[src/rtl/wall_slice_renderer.sv]
// Wall slice renderer: once per line, divides a fixed wall constant by the
// traced visual distance to obtain the wall half-height, then paints each
// pixel of the next line as ceiling, wall or floor around a centre column.
//
// Optional feature macro: WALL_SIDE_SHADE_EN (shade Y-side walls with
// WALL1_COLOR; when undefined every wall uses WALL0_COLOR).
//
// Ports:
//   clk        - sole clock, rising edge
//   reset      - synchronous active-high reset
//   hmax       - end-of-line strobe (one clock)
//   i_side     - wall side of the traced ray, sampled on hmax
//   i_vdist    - UQ7.9 visual distance, sampled on hmax
//   i_hpos     - current horizontal pixel position
//   i_visible  - active display flag
//   o_rgb      - registered {R,G,B} 2-bit-per-channel pixel colour
//   o_busy     - division in progress
//   o_height   - half-height currently on display
module wall_slice_renderer #(
  parameter int unsigned HALF_K      = 256,
  parameter int unsigned H_CENTER    = 320,
  parameter logic [5:0]  CEIL_COLOR  = 6'b000001,
  parameter logic [5:0]  FLOOR_COLOR = 6'b010101,
  parameter logic [5:0]  WALL0_COLOR = 6'b110000,
  parameter logic [5:0]  WALL1_COLOR = 6'b100000
) (
  input  logic        clk,
  input  logic        reset,
  input  logic        hmax,
  input  logic        i_side,
  input  logic [15:0] i_vdist,
  input  logic [9:0]  i_hpos,
  input  logic        i_visible,
  output logic [5:0]  o_rgb,
  output logic        o_busy,
  output logic [9:0]  o_height
);

  localparam logic [17:0] Dividend = 18'(HALF_K << 9);
  localparam logic [4:0]  LastStep = 5'd17;

  typedef enum logic [1:0] {StIdle, StDiv, StDone} state_e;

  state_e      state_q, state_d;
  logic [15:0] vdist_q, vdist_d;
  logic [15:0] rem_q, rem_d;
  logic [17:0] quo_q, quo_d;       // dividend shifts out MSB first, quotient shifts in
  logic [4:0]  cnt_q, cnt_d;
  logic [9:0]  stage_h_q, stage_h_d;
  logic [9:0]  height_q, height_d;
  logic [5:0]  rgb_q, rgb_d;

  logic [16:0] shifted;
  logic [16:0] diff;
  logic [5:0]  wall_color;

`ifdef WALL_SIDE_SHADE_EN
  logic side_q, side_d;
  logic stage_side_q, stage_side_d;
  logic disp_side_q, disp_side_d;
  assign wall_color = disp_side_q ? WALL1_COLOR : WALL0_COLOR;
`else
  logic unused_side;
  assign unused_side = i_side;
  assign wall_color  = WALL0_COLOR;
`endif

  assign shifted = {rem_q, quo_q[17]};
  assign diff    = shifted - {1'b0, vdist_q};

  always_comb begin
    state_d   = state_q;
    vdist_d   = vdist_q;
    rem_d     = rem_q;
    quo_d     = quo_q;
    cnt_d     = cnt_q;
    stage_h_d = stage_h_q;
    height_d  = height_q;
`ifdef WALL_SIDE_SHADE_EN
    side_d       = side_q;
    stage_side_d = stage_side_q;
    disp_side_d  = disp_side_q;
`endif

    unique case (state_q)
      StIdle: ;
      StDiv: begin
        if (shifted >= {1'b0, vdist_q}) begin
          rem_d = diff[15:0];
          quo_d = {quo_q[16:0], 1'b1};
        end else begin
          rem_d = shifted[15:0];
          quo_d = {quo_q[16:0], 1'b0};
        end
        cnt_d = cnt_q + 5'd1;
        if (cnt_q == LastStep) state_d = StDone;
      end
      StDone: begin
        // Zero distance or a too-close wall saturates to the full screen.
        if (vdist_q == 16'd0 || quo_q > 18'(H_CENTER)) stage_h_d = 10'(H_CENTER);
        else                                          stage_h_d = quo_q[9:0];
`ifdef WALL_SIDE_SHADE_EN
        stage_side_d = side_q;
`endif
        state_d = StIdle;
      end
      default: state_d = StIdle;
    endcase

    // A new line always wins: present the last finished result and restart,
    // abandoning any division still in flight.
    if (hmax) begin
      vdist_d  = i_vdist;
      height_d = stage_h_q;
      rem_d    = 16'd0;
      quo_d    = Dividend;
      cnt_d    = 5'd0;
      state_d  = StDiv;
`ifdef WALL_SIDE_SHADE_EN
      side_d      = i_side;
      disp_side_d = stage_side_q;
`endif
    end
  end

  // Span compare in 11-bit signed so a full-height wall reaches column 0
  // and 2*H_CENTER-1 without wrapping.
  logic signed [10:0] hpos_s, left_s, right_s;
  assign hpos_s  = $signed({1'b0, i_hpos});
  assign left_s  = $signed(11'(H_CENTER) - {1'b0, height_q});
  assign right_s = $signed(11'(H_CENTER) + {1'b0, height_q});

  always_comb begin
    rgb_d = 6'd0;
    if (i_visible) begin
      if (hpos_s < left_s)       rgb_d = CEIL_COLOR;
      else if (hpos_s < right_s) rgb_d = wall_color;
      else                       rgb_d = FLOOR_COLOR;
    end
  end

  always_ff @(posedge clk) begin
    if (reset) begin
      state_q   <= StIdle;
      vdist_q   <= 16'd0;
      rem_q     <= 16'd0;
      quo_q     <= 18'd0;
      cnt_q     <= 5'd0;
      stage_h_q <= 10'd0;
      height_q  <= 10'd0;
      rgb_q     <= 6'd0;
`ifdef WALL_SIDE_SHADE_EN
      side_q       <= 1'b0;
      stage_side_q <= 1'b0;
      disp_side_q  <= 1'b0;
`endif
    end else begin
      state_q   <= state_d;
      vdist_q   <= vdist_d;
      rem_q     <= rem_d;
      quo_q     <= quo_d;
      cnt_q     <= cnt_d;
      stage_h_q <= stage_h_d;
      height_q  <= height_d;
      rgb_q     <= rgb_d;
`ifdef WALL_SIDE_SHADE_EN
      side_q       <= side_d;
      stage_side_q <= stage_side_d;
      disp_side_q  <= disp_side_d;
`endif
    end
  end

  assign o_rgb    = rgb_q;
  assign o_busy   = (state_q == StDiv);
  assign o_height = height_q;

endmodule

[config.mk]
export PLATFORM = asap7
export DESIGN_NAME = wall_slice_renderer
export DESIGN_NICKNAME = d
export VERILOG_FILES = /design/src/rtl/wall_slice_renderer.sv
export SDC_FILE = /design/constraint.sdc
export NUM_CORES = 1
export LEC_CHECK = 0
export BUFFER_PORTS_ARGS = -buffer_cell BUFx2_ASAP7_75t_R
export CORE_ASPECT_RATIO = 0.75
export CORE_UTILIZATION = 25
export CORNER = WC
export DETAILED_ROUTE_END_ITERATION = 8
export GPL_TIMING_DRIVEN = 0
export SYNTH_ARGS = -nofsm -noshare
export SYNTH_HDL_FRONTEND = slang
export SYNTH_SLANG_ARGS = --single-unit
[constraint.sdc]
# times in ps, capacitances in fF
create_clock -name clk -period 546 [get_ports clk]
set_input_delay 54.6 -clock clk [delete_from_list [all_inputs] [get_ports clk]]
set_output_delay 54.6 -clock clk [all_outputs]
set_load 10 [all_outputs]
==> impl_metrics.env, run 1 <==
export IMPL_synth_distinct_cells=46
export IMPL_grt_setup_unrepaired="yes"
export IMPL_grt_overflow=0
export IMPL_finalPower_w=0.000350
export IMPL_ys_ff_latch=79
export IMPL_coreArea_um2=298
export IMPL_wl_per_cell_um=2.09
export IMPL_nets=720
export IMPL_synthAdderAreaFrac=0.0114
export IMPL_fmax_ghz=1.71
export IMPL_start_util=0.255
export IMPL_m3_length_um=706
export IMPL_hold_ws_ps=8.52
export IMPL_synth_top_area_share=0.304
export IMPL_ant_nets=0
export IMPL_slew_viol_final=0
export IMPL_violations="setup timing"
export IMPL_clk_latency_ps=98
export IMPL_synthSimpleGateAreaFrac=0.229
export IMPL_period_share=1.07
export IMPL_die_area_um2=377
export IMPL_cts_root_buf="BUFx4"
export IMPL_avgSynthCellArea_um2=0.124
export IMPL_setup_viol=4
export IMPL_synth_xor_area_share=0.0731
export IMPL_die_x_um=22.1
export IMPL_dp_hpwl_mm=1.23
export IMPL_cts_max_level=3
export IMPL_fin_tns_setup_ps=-79.5
export IMPL_grt_max_degree=16
export IMPL_endpoint_kind="flop"
export IMPL_fp_row_count=55
export IMPL_io_buffer_count=42
export IMPL_crit_type="reg -> reg"
export IMPL_drive_gt1_frac=0.504
export IMPL_route_detailed_drc=0
export IMPL_fin_crit_ps=583
export IMPL_fin_area_um2=86.1
export IMPL_worst_path_max_fanout=3
export IMPL_synthTopCellsByCount="79 x DFFHQNx1, 68 x BUFx2, 62 x OA211x2"
export IMPL_ys_seq_area_frac=0.304
export IMPL_ioPinCount=48
export IMPL_fin_util=0.289
export IMPL_hold_path_class="in -> reg"
export IMPL_antenna_cells=0
export IMPL_finalClockSkew_ps=7.38
export IMPL_setup_slack_ps=-37.4
export IMPL_cts_tree="done"
export IMPL_synth_comb_area_leader="compound AO/OA/AOI/OAI gates"
export IMPL_maxCapViolations=0
export IMPL_cp_start_kind="flop"
export IMPL_required_ps=625
export IMPL_vdd_drop_max_mv=1.40
export IMPL_powerDensity_nw_per_um2=4070
export IMPL_gp_congestion=0.549
export IMPL_grt_pass1_wl_mm=2.57
export IMPL_dominantRegCellSynth="DFFHQNx1"
export IMPL_die_h_um=17.1
export IMPL_postPlaceCellArea_um2=82.1
export IMPL_synth_compound_area_frac=0.271
export IMPL_drt_pass1_iterations=3
export IMPL_slew_headroom=0.650
export IMPL_cp_arrival_ps=662
export IMPL_drt_total_wl_mm=1.68
export IMPL_top_layer="M5"
export IMPL_leakagePower_nw=1080
export IMPL_cts_buffer_depth=2
export IMPL_vias=5689
export IMPL_hold_buffers=0
export IMPL_yosys_area_top_type="DFFHQNx1"
export IMPL_hold_viol=0
export IMPL_clock_sinks=79
export IMPL_path_clk_slew_ps=44
export IMPL_yosysMostFrequentCell="DFFHQNx1"
export IMPL_track_usage=0.0545
export IMPL_viasPerCell=7.08
export IMPL_areaGrowthSynthToFinish_pct=13.5
export IMPL_synthTopCellsByArea="DFFHQNx1 30%, OA211x2 9.5%, NAND2x1 6.9%, BUFx2 6.5%, XNOR2x2 5.5%"
export IMPL_status="finished with violations"
export IMPL_wl_m4_um=151
export IMPL_synth_area_um2=75.8
export IMPL_cts_buffers=9
export IMPL_first_global_vias=4982
export IMPL_syn_inst=610
export IMPL_fillers=1346
export IMPL_ys_warn_count=1
export IMPL_worstMarginPinSlew_ps=112
export IMPL_drtIter0Drc=126
export IMPL_wl_m2_um=783
export IMPL_async_flop_share=0
registers in the layout (all words and copies together) (netlist names):
register   flops
quo_q         18
rem_q         16
vdist_q       16
o_height       9
stage_h_q      9
cnt_q          5
o_rgb          4
state_q        2
kinds of logic (layout without fill, tap and decap cells):
family | after synthesis | count (layout)
simple gates | 185 | 185
compound gates | 171 | 171
buf+inv | 134 | 215
flops | 79 | 79
xor+xnor | 34 | 34
fa+ha+maj | 6 | 6
other cells | 1 | 3
metal layers:
metal	up-vias	GRT usage
M5	0	0.0144
M3	300	0.0946
M4	38	0.0173
M1	2237	-
M6	0	0
M7	-	0
M2	3114	0.141
placed cells by master, fill, tap and decap left out, types with 8 or more instances in the layout:
master	instances
OR2x2	8
AND3x1	20
OA211x2	62
DFFHQNx1	79
AO32x1	8
INVx1	57
AO21x1	25
AOI211x1	9
XNOR2x2	26
NAND2x1	59
AND2x2	34
BUFx4	9
AO22x1	9
NOR2x1	12
BUFx2	127
OA21x2	28
OR3x1	21
timing repair:
| item | in CTS | in global routing |
|---|---|---|
| pin swaps | 6 | 11 |
| cloned | 0 | 0 |
| setup endpoints to repair | 22 | 9 |
| setup buffers | 18 | 5 |
| gates resized for setup | 8 | 0 |
per-stage QoR:
step	setup WS, ps	cells
2_1_floorplan	-21.5	612
3_3_place_gp	-78.1	764
3_5_place_dp	-75.5	764
4_1_cts	-41.2	798
5_1_grt	-53.4	803
6_report	-37.4	803
cell type report:
type,instances,area (um2),area share
tap,110,3.21,0.0373
clock inverter,6,0.612,0.00712
tie,3,0.131,0.00152
clock buffer,10,1.36,0.0158
buffer,74,5.85,0.0679
sequential,79,23.0,0.268
multi-input combinational,396,44.4,0.515
inverter,60,2.70,0.0313
timing repair buffer,65,4.81,0.0559
critical path: stages (launching register included):
cell and delay (ps):
DFFHQNx1 93, INVx1 24, AND2x2 36, FAx1 36
OR2x2 47, AO221x1 50, AO221x2 66, AO21x1 46
AO221x1 54, XNOR2x1 29, AND4x2 56, OR3x1 25
where the power goes:
part / leakage, nW / internal (W) / switching (W)
clock: 35.4 / 0.0000434 / 0.0000554
sequential: 210 / 0.000140 / 0.00000597
combinational: 830 / 0.0000541 / 0.0000499
total: 1080 / 0.000238 / 0.000111
final timing paths:
| path | start | to | slack, ps | cells past startpoint |
|---|---|---|---|---|
| hold reg to reg | stage_h_q[6] | stage_h_q[6] | 91 | 1 |
| setup / recovery | vdist_q[0] | rem_q[12] | -37 | 11 |
| setup reg to reg | vdist_q[0] | rem_q[12] | -37 | 11 |
| hold / removal | i_visible | o_rgb[0] | 9 | 3 |
No activity file was read; power rests on OpenSTA's default activity.
==> run 2: changes to the inputs <==
--- a/config.mk
+++ b/config.mk
@@ -7,10 +7,11 @@
 export LEC_CHECK = 0
 export BUFFER_PORTS_ARGS = -buffer_cell BUFx2_ASAP7_75t_R
 export CORE_ASPECT_RATIO = 0.75
-export CORE_UTILIZATION = 25
+export CORE_UTILIZATION = 51
 export CORNER = WC
 export DETAILED_ROUTE_END_ITERATION = 8
 export GPL_TIMING_DRIVEN = 0
+export PLACE_DENSITY = 0.74
 export SYNTH_ARGS = -nofsm -noshare
 export SYNTH_HDL_FRONTEND = slang
 export SYNTH_SLANG_ARGS = --single-unit
==> run 2 against run 1 <==
The flow still finishes with violations (setup timing). Non-clock buffer count increased by 13. Via count grew 2.5%. Combinational power about the same. Fmax shrank 1.4%. Routed wire length fell by 4.1%. Sequential share of layout area increased by 0.067 points. Largest cell class unchanged.
==> impl_metrics.env, run 2 (same netlist as run 1, synthesis figures left out) <==
export IMPL_slew_viol_final=0
export IMPL_mostFrequentLayoutCell="BUFx2"
export IMPL_io_buffer_count=42
export IMPL_nets=733
export IMPL_multi_input_area_um2=44.4
export IMPL_hold_path_class="in -> reg"
export IMPL_powerDensity_nw_per_um2=4030
export IMPL_setup_viol=7
export IMPL_clk_latency_ps=95
export IMPL_fillers=732
export IMPL_postPlaceCellArea_um2=81.2
export IMPL_cp_common_cell="BUFx2"
export IMPL_violations="setup timing"
export IMPL_cpMaxStageDelayCell="DFFHQNx1"
export IMPL_finalClockSkew_ps=6.84
export IMPL_first_global_vias=5227
export IMPL_reg_largest_list="quo_q x18, rem_q x16, vdist_q x16"
export IMPL_vdd_drop_max_mv=1.49
export IMPL_fmax_ghz=1.69
export IMPL_max_stage_delay_ps=99
export IMPL_fp_row_count=38
export IMPL_place_ws_ps=-76.0
export IMPL_cts_root_buf="BUFx4"
export IMPL_drive_gt1_frac=0.513
export IMPL_track_usage=0.0964
export IMPL_viasPerCell=7.47
export IMPL_p_sw_w=0.000102
export IMPL_most_common_layout_cells="140 x BUFx2, 78 x DFFHQNx1, 62 x OA211x2, 59 x NAND2x1, 57 x INVx1"
export IMPL_ioPinCount=48
export IMPL_drtIter0Drc=129
export IMPL_grt_pass1_wl_mm=2.54
export IMPL_status="finished with violations"
export IMPL_register_area_um2=23.1
export IMPL_worst_r2r_cell_count=17
export IMPL_clock_sinks=79
export IMPL_worstPathCellList="INVx1 -> BUFx2 -> BUFx2 -> BUFx2 -> BUFx2 -> BUFx2 -> BUFx2 -> BUFx2 -> BUFx2 -> BUFx2 -> BUFx2 -> BUFx2 -> BUFx2 -> BUFx2 -> BUFx2 -> AND4x2 -> OR3x1"
export IMPL_route_detailed_drc=0
export IMPL_fin_area_um2=85.9
export IMPL_hold_viol=0
export IMPL_finalPower_w=0.000346
export IMPL_start_util=0.526
export IMPL_grt_max_degree=13
export IMPL_worstMarginPinSlew_ps=106
export IMPL_whs_path_depth=3
export IMPL_worst_path_max_fanout=2
export IMPL_antenna_cells=0
export IMPL_grt_setup_unrepaired="yes"
export IMPL_cts_buffers=9
export IMPL_leakagePower_nw=1090
export IMPL_wl_per_cell_um=2.06
export IMPL_drt_total_wl_mm=1.61
export IMPL_die_h_um=12.6
export IMPL_top_register="quo_q"
export IMPL_fin_tns_setup_ps=-184
export IMPL_period_share=1.08
export IMPL_slew_headroom=0.669
export IMPL_cts_tree="done"
export IMPL_cts_max_level=3
export IMPL_grt_overflow=0
export IMPL_intPower_w=0.000243
export IMPL_hold_buffers=0
export IMPL_drt_pass1_iterations=4
export IMPL_crit_type="reg -> reg"
export IMPL_path_clk_slew_ps=36
export IMPL_die_x_um=16.1
export IMPL_coreArea_um2=144
export IMPL_cp_arrival_ps=682
export IMPL_die_area_um2=202
export IMPL_largest_reg_flops=18
export IMPL_dp_hpwl_mm=1.17
export IMPL_setup_slack_ps=-45.7
export IMPL_reg2reg_setup_slack_ps=-46
export IMPL_swShare=0.294
export IMPL_ant_nets=0
export IMPL_cp_start_kind="flop"
export IMPL_vias=5834
export IMPL_required_ps=636
export IMPL_areaGrowthSynthToFinish_pct=13.3
export IMPL_cts_buffer_depth=2
export IMPL_maxCapViolations=0
export IMPL_endpoint_kind="flop"
export IMPL_combPwrFrac=0.309
export IMPL_clockPowerShare=0.266
export IMPL_power_frac_seq=0.425
export IMPL_gp_congestion=0.578
export IMPL_hold_ws_ps=11.0
export IMPL_fin_crit_ps=592
==> run 2: changes by cell type in the layout (fill, tap and decap cells not counted) <==
| cell | previous run | this run |
|---|---|---|
| BUFx4f | 0 | 2 |
| BUFx24 | 1 | 0 |
| INVx6 | 2 | 0 |
| DFFHQNx1 | 79 | 78 |
| BUFx2 | 127 | 140 |
| DFFHQNx2 | 0 | 1 |
| INVx5 | 3 | 0 |
| BUFx10 | 0 | 3 |
==> run 2: stage by stage <==
step	cells	utilization
2_1_floorplan	612	-
3_3_place_gp	730	0.563
3_5_place_dp	730	0.563
4_1_cts	777	0.594
5_1_grt	781	0.596
6_report	781	0.596
==> run 2: worst paths after layout <==
path             endpoint          from
max              rem_q[0]    vdist_q[0]
min              o_rgb[0]     i_visible
max reg2reg      rem_q[0]    vdist_q[0]
min reg2reg  stage_h_q[6]  stage_h_q[6]
==> run 2: what timing repair did <==
| item | CTS | global route |
|---|---|---|
| pin swaps | 17 | 11 |
| resized for setup | 7 | 3 |
| endpoints found under the setup margin | 14 | 9 |
| gates cloned | 0 | 0 |
| setup buffers | 32 | 4 |
==> run 2: area by class of cell <==
cell class,count,share of cell area
Clock buffer,14,0.0205
Tie cell,3,0.00153
Clock inverter,1,0.000849
Timing Repair Buffer,78,0.0672
Inverter,60,0.0314
Buffer,74,0.0679
Multi-Input combinational cell,396,0.516
Sequential cell,79,0.268
Tap cell,76,0.0258
==> run 2: critical path: cells and delay by family, from the launching register on <==
family / cells / cell delay [ps]
flops: 1 / 99
buf+inv: 15 / 417
simple gates: 2 / 71
==> run 2: power groups by stage <==
stage / Sequential (W) / Combinational (W) / Clock [W]
3_3_place_gp: 0.000153 / 0.0000973 / 0
5_1_grt: 0.000147 / 0.000111 / 0.0000969
2_1_floorplan: 0.000152 / 0.0000852 / 0
6_report: 0.000147 / 0.000107 / 0.0000922
3_5_place_dp: 0.000153 / 0.0000986 / 0
4_1_cts: 0.000147 / 0.000105 / 0.0000934
==> run 2: metal layers <==
layer / vias to the layer above / GRT usage / share of wire / routed length, um
M6: 0 / 0 / 0 / 0
M7: - / 0 / 0 / 0
M3: 420 / 0.172 / 0.43 / 696
M1: 2260 / - / - / -
M4: 35 / 0.0276 / 0.11 / 180
M5: 0 / 0.0184 / 0.017 / 27
M2: 3119 / 0.254 / 0.44 / 706
==> run 3: changes to the inputs <==
--- a/config.mk
+++ b/config.mk
@@ -15,3 +15,4 @@
 export SYNTH_ARGS = -nofsm -noshare
 export SYNTH_HDL_FRONTEND = slang
 export SYNTH_SLANG_ARGS = --single-unit
+export TNS_END_PERCENT = 5
==> run 3 against run 2 <==
The run still ends with setup timing unresolved. Via count down 2.2%. Flip-flop and latch count unchanged. Largest power group unchanged. Die area unchanged. Non-clock buffer count down 18.
==> impl_metrics.env, run 3 (same netlist as run 1, synthesis figures left out) <==
export IMPL_route_detailed_drc=0
export IMPL_wl_m4_um=197
export IMPL_most_common_layout_cells="116 x BUFx2, 77 x DFFHQNx1, 62 x OA211x2, 59 x NAND2x1, 57 x INVx1"
export IMPL_leakagePower_nw=1080
export IMPL_die_x_um=16.1
export IMPL_setup_slack_ps=-35.9
export IMPL_die_area_um2=202
export IMPL_worst_path_max_fanout=3
export IMPL_placed_cells=730
export IMPL_cpMaxStageDelayCell="DFFHQNx1"
export IMPL_grt_overflow=0
export IMPL_drt_pass1_iterations=4
export IMPL_antenna_cells=0
export IMPL_io_buffer_count=42
export IMPL_fillers=759
export IMPL_vdd_drop_max_mv=1.75
export IMPL_die_h_um=12.6
export IMPL_cp_arrival_ps=659
export IMPL_drt_total_wl_mm=1.58
export IMPL_critPathTopFamily="compound AO/OA/AOI/OAI gates"
export IMPL_gp_congestion=0.571
export IMPL_areaGrowthSynthToFinish_pct=12.2
export IMPL_start_util=0.526
export IMPL_finalPower_w=0.000353
export IMPL_hold_path_class="in -> reg"
export IMPL_largest_reg_flops=18
export IMPL_violations="setup timing"
export IMPL_cts_buffers=9
export IMPL_fin_crit_ps=582
export IMPL_viasPerCell=7.46
export IMPL_cts_buffer_depth=2
export IMPL_clk_latency_ps=96
export IMPL_min_to="o_rgb[0]"
export IMPL_drtIter0Drc=227
export IMPL_worstPathCellList="INVx1 -> AND2x2 -> FAx1 -> OR2x2 -> AO221x1 -> AO221x2 -> AO21x1 -> AO221x1 -> XNOR2x1 -> AND4x2 -> OR3x1"
export IMPL_fin_area_um2=85.0
export IMPL_fin_util=0.590
export IMPL_finalClockSkew_ps=7.39
export IMPL_dp_hpwl_mm=1.18
export IMPL_wl_per_cell_um=2.07
export IMPL_fmax_ghz=1.72
export IMPL_setup_viol=10
export IMPL_cts_max_level=3
export IMPL_worst_r2r_cell_count=11
export IMPL_slew_headroom=0.670
export IMPL_path_clk_slew_ps=39
export IMPL_coreArea_um2=144
export IMPL_drive_gt1_frac=0.503
export IMPL_reg2reg_to="rem_q[12]"
export IMPL_m3_usage=0.167
export IMPL_use_m4=0.0407
export IMPL_top_register="quo_q"
export IMPL_clock_sinks=79
export IMPL_cts_root_buf="BUFx4"
export IMPL_m3_length_um=676
export IMPL_crit_type="reg -> reg"
export IMPL_period_share=1.07
export IMPL_required_ps=623
export IMPL_status="finished with violations"
export IMPL_multi_input_area_um2=44.4
export IMPL_fin_cells=764
export IMPL_worstMarginPinSlew_ps=106
export IMPL_wl_m2_um=678
export IMPL_ioPinCount=48
export IMPL_cp_start_kind="flop"
export IMPL_powerDensity_nw_per_um2=4160
export IMPL_register_area_um2=23.1
export IMPL_endpoint_kind="flop"
export IMPL_reg2reg_setup_slack_ps=-36
export IMPL_reg_largest_list="quo_q x18, rem_q x16, vdist_q x16"
export IMPL_hold_viol=0
export IMPL_fp_row_count=38
export IMPL_hold_buffers=0
export IMPL_postPlaceCellArea_um2=81.2
export IMPL_hold_ws_ps=10.2
export IMPL_track_usage=0.0946
export IMPL_max_stage_delay_ps=100
export IMPL_slew_viol_final=0
export IMPL_worstReg2RegStart="vdist_q[0]"
export IMPL_nets=715
export IMPL_cts_tree="done"
export IMPL_cp_common_cell="AO221x1"
export IMPL_first_global_vias=5005
export IMPL_cp_num_buf_inv=1
export IMPL_grt_max_degree=14
export IMPL_grt_pass1_wl_mm=2.47
export IMPL_whs_path_depth=3
export IMPL_grt_setup_unrepaired="yes"
export IMPL_use_m2=0.238
export IMPL_min_from="i_visible"
export IMPL_top_usage_layer="M2"
export IMPL_ant_nets=0
export IMPL_vias=5703
export IMPL_maxCapViolations=0
export IMPL_mostFrequentLayoutCell="BUFx2"
## run 3: per-layer routing
metal | share of wire | vias to the layer above
M4 | 0.12 | 38
M3 | 0.43 | 376
M1 | - | 2225
M7 | 0 | -
M5 | 0.018 | 0
M6 | 0 | 0
M2 | 0.43 | 3064
## run 3: layout make-up
type                       instances  area share
buffer                            74      0.0688
clock buffer                      13      0.0221
clock inverter                     3     0.00257
inverter                          60      0.0317
multi-input combinational        396       0.522
sequential                        79       0.271
tap                               76      0.0261
tie                                3     0.00154
timing repair buffer              60      0.0540
## run 3: what timing repair did
action | CTS | global route
gates resized for setup | 7 | 14
setup buffers | 17 | 1
endpoints found under the setup margin | 23 | 16
pin swaps | 8 | 5
endpoints found under the hold margin | 0 | 0
cloned | 0 | 0
## run 3: how the worst max path moves through the flow
stage               slack, ps       start  depth (start not counted)         to
floorplan                 -21  vdist_q[0]                         11  rem_q[12]
global placement          -65  vdist_q[0]                         11  rem_q[12]
detailed placement        -67  vdist_q[0]                         11  rem_q[12]
CTS                       -31  vdist_q[0]                         11  rem_q[12]
global route              -50  vdist_q[0]                         11  rem_q[12]
finish                    -36  vdist_q[0]                         11  rem_q[12]
## run 3: power by group
group	switching (W)	leakage, nW	internal, W	total [W]
registers	0.00000734	212	0.000141	0.000148
logic	0.0000483	834	0.0000542	0.000103
clock network	0.0000477	38.3	0.0000539	0.000102
total	0.000103	1080	0.000249	0.000353
## run 3: through the flow
stage	TNS (ps)	worst slack [ps]
2_1_floorplan	-43.7	-21.5
3_3_place_gp	-347	-65.3
3_5_place_dp	-337	-67.2
4_1_cts	-117	-31.0
5_1_grt	-272	-49.9
6_report	-149	-35.9
## run 3: worst register-to-register path: stages, from the launching register on
cell      delay [ps]
DFFHQNx1         100
INVx1             28
AND2x2            38
FAx1              37
OR2x2             48
AO221x1           48
AO221x2           62
AO21x1            42
AO221x1           53
XNOR2x1           28
AND4x2            56
OR3x1             25
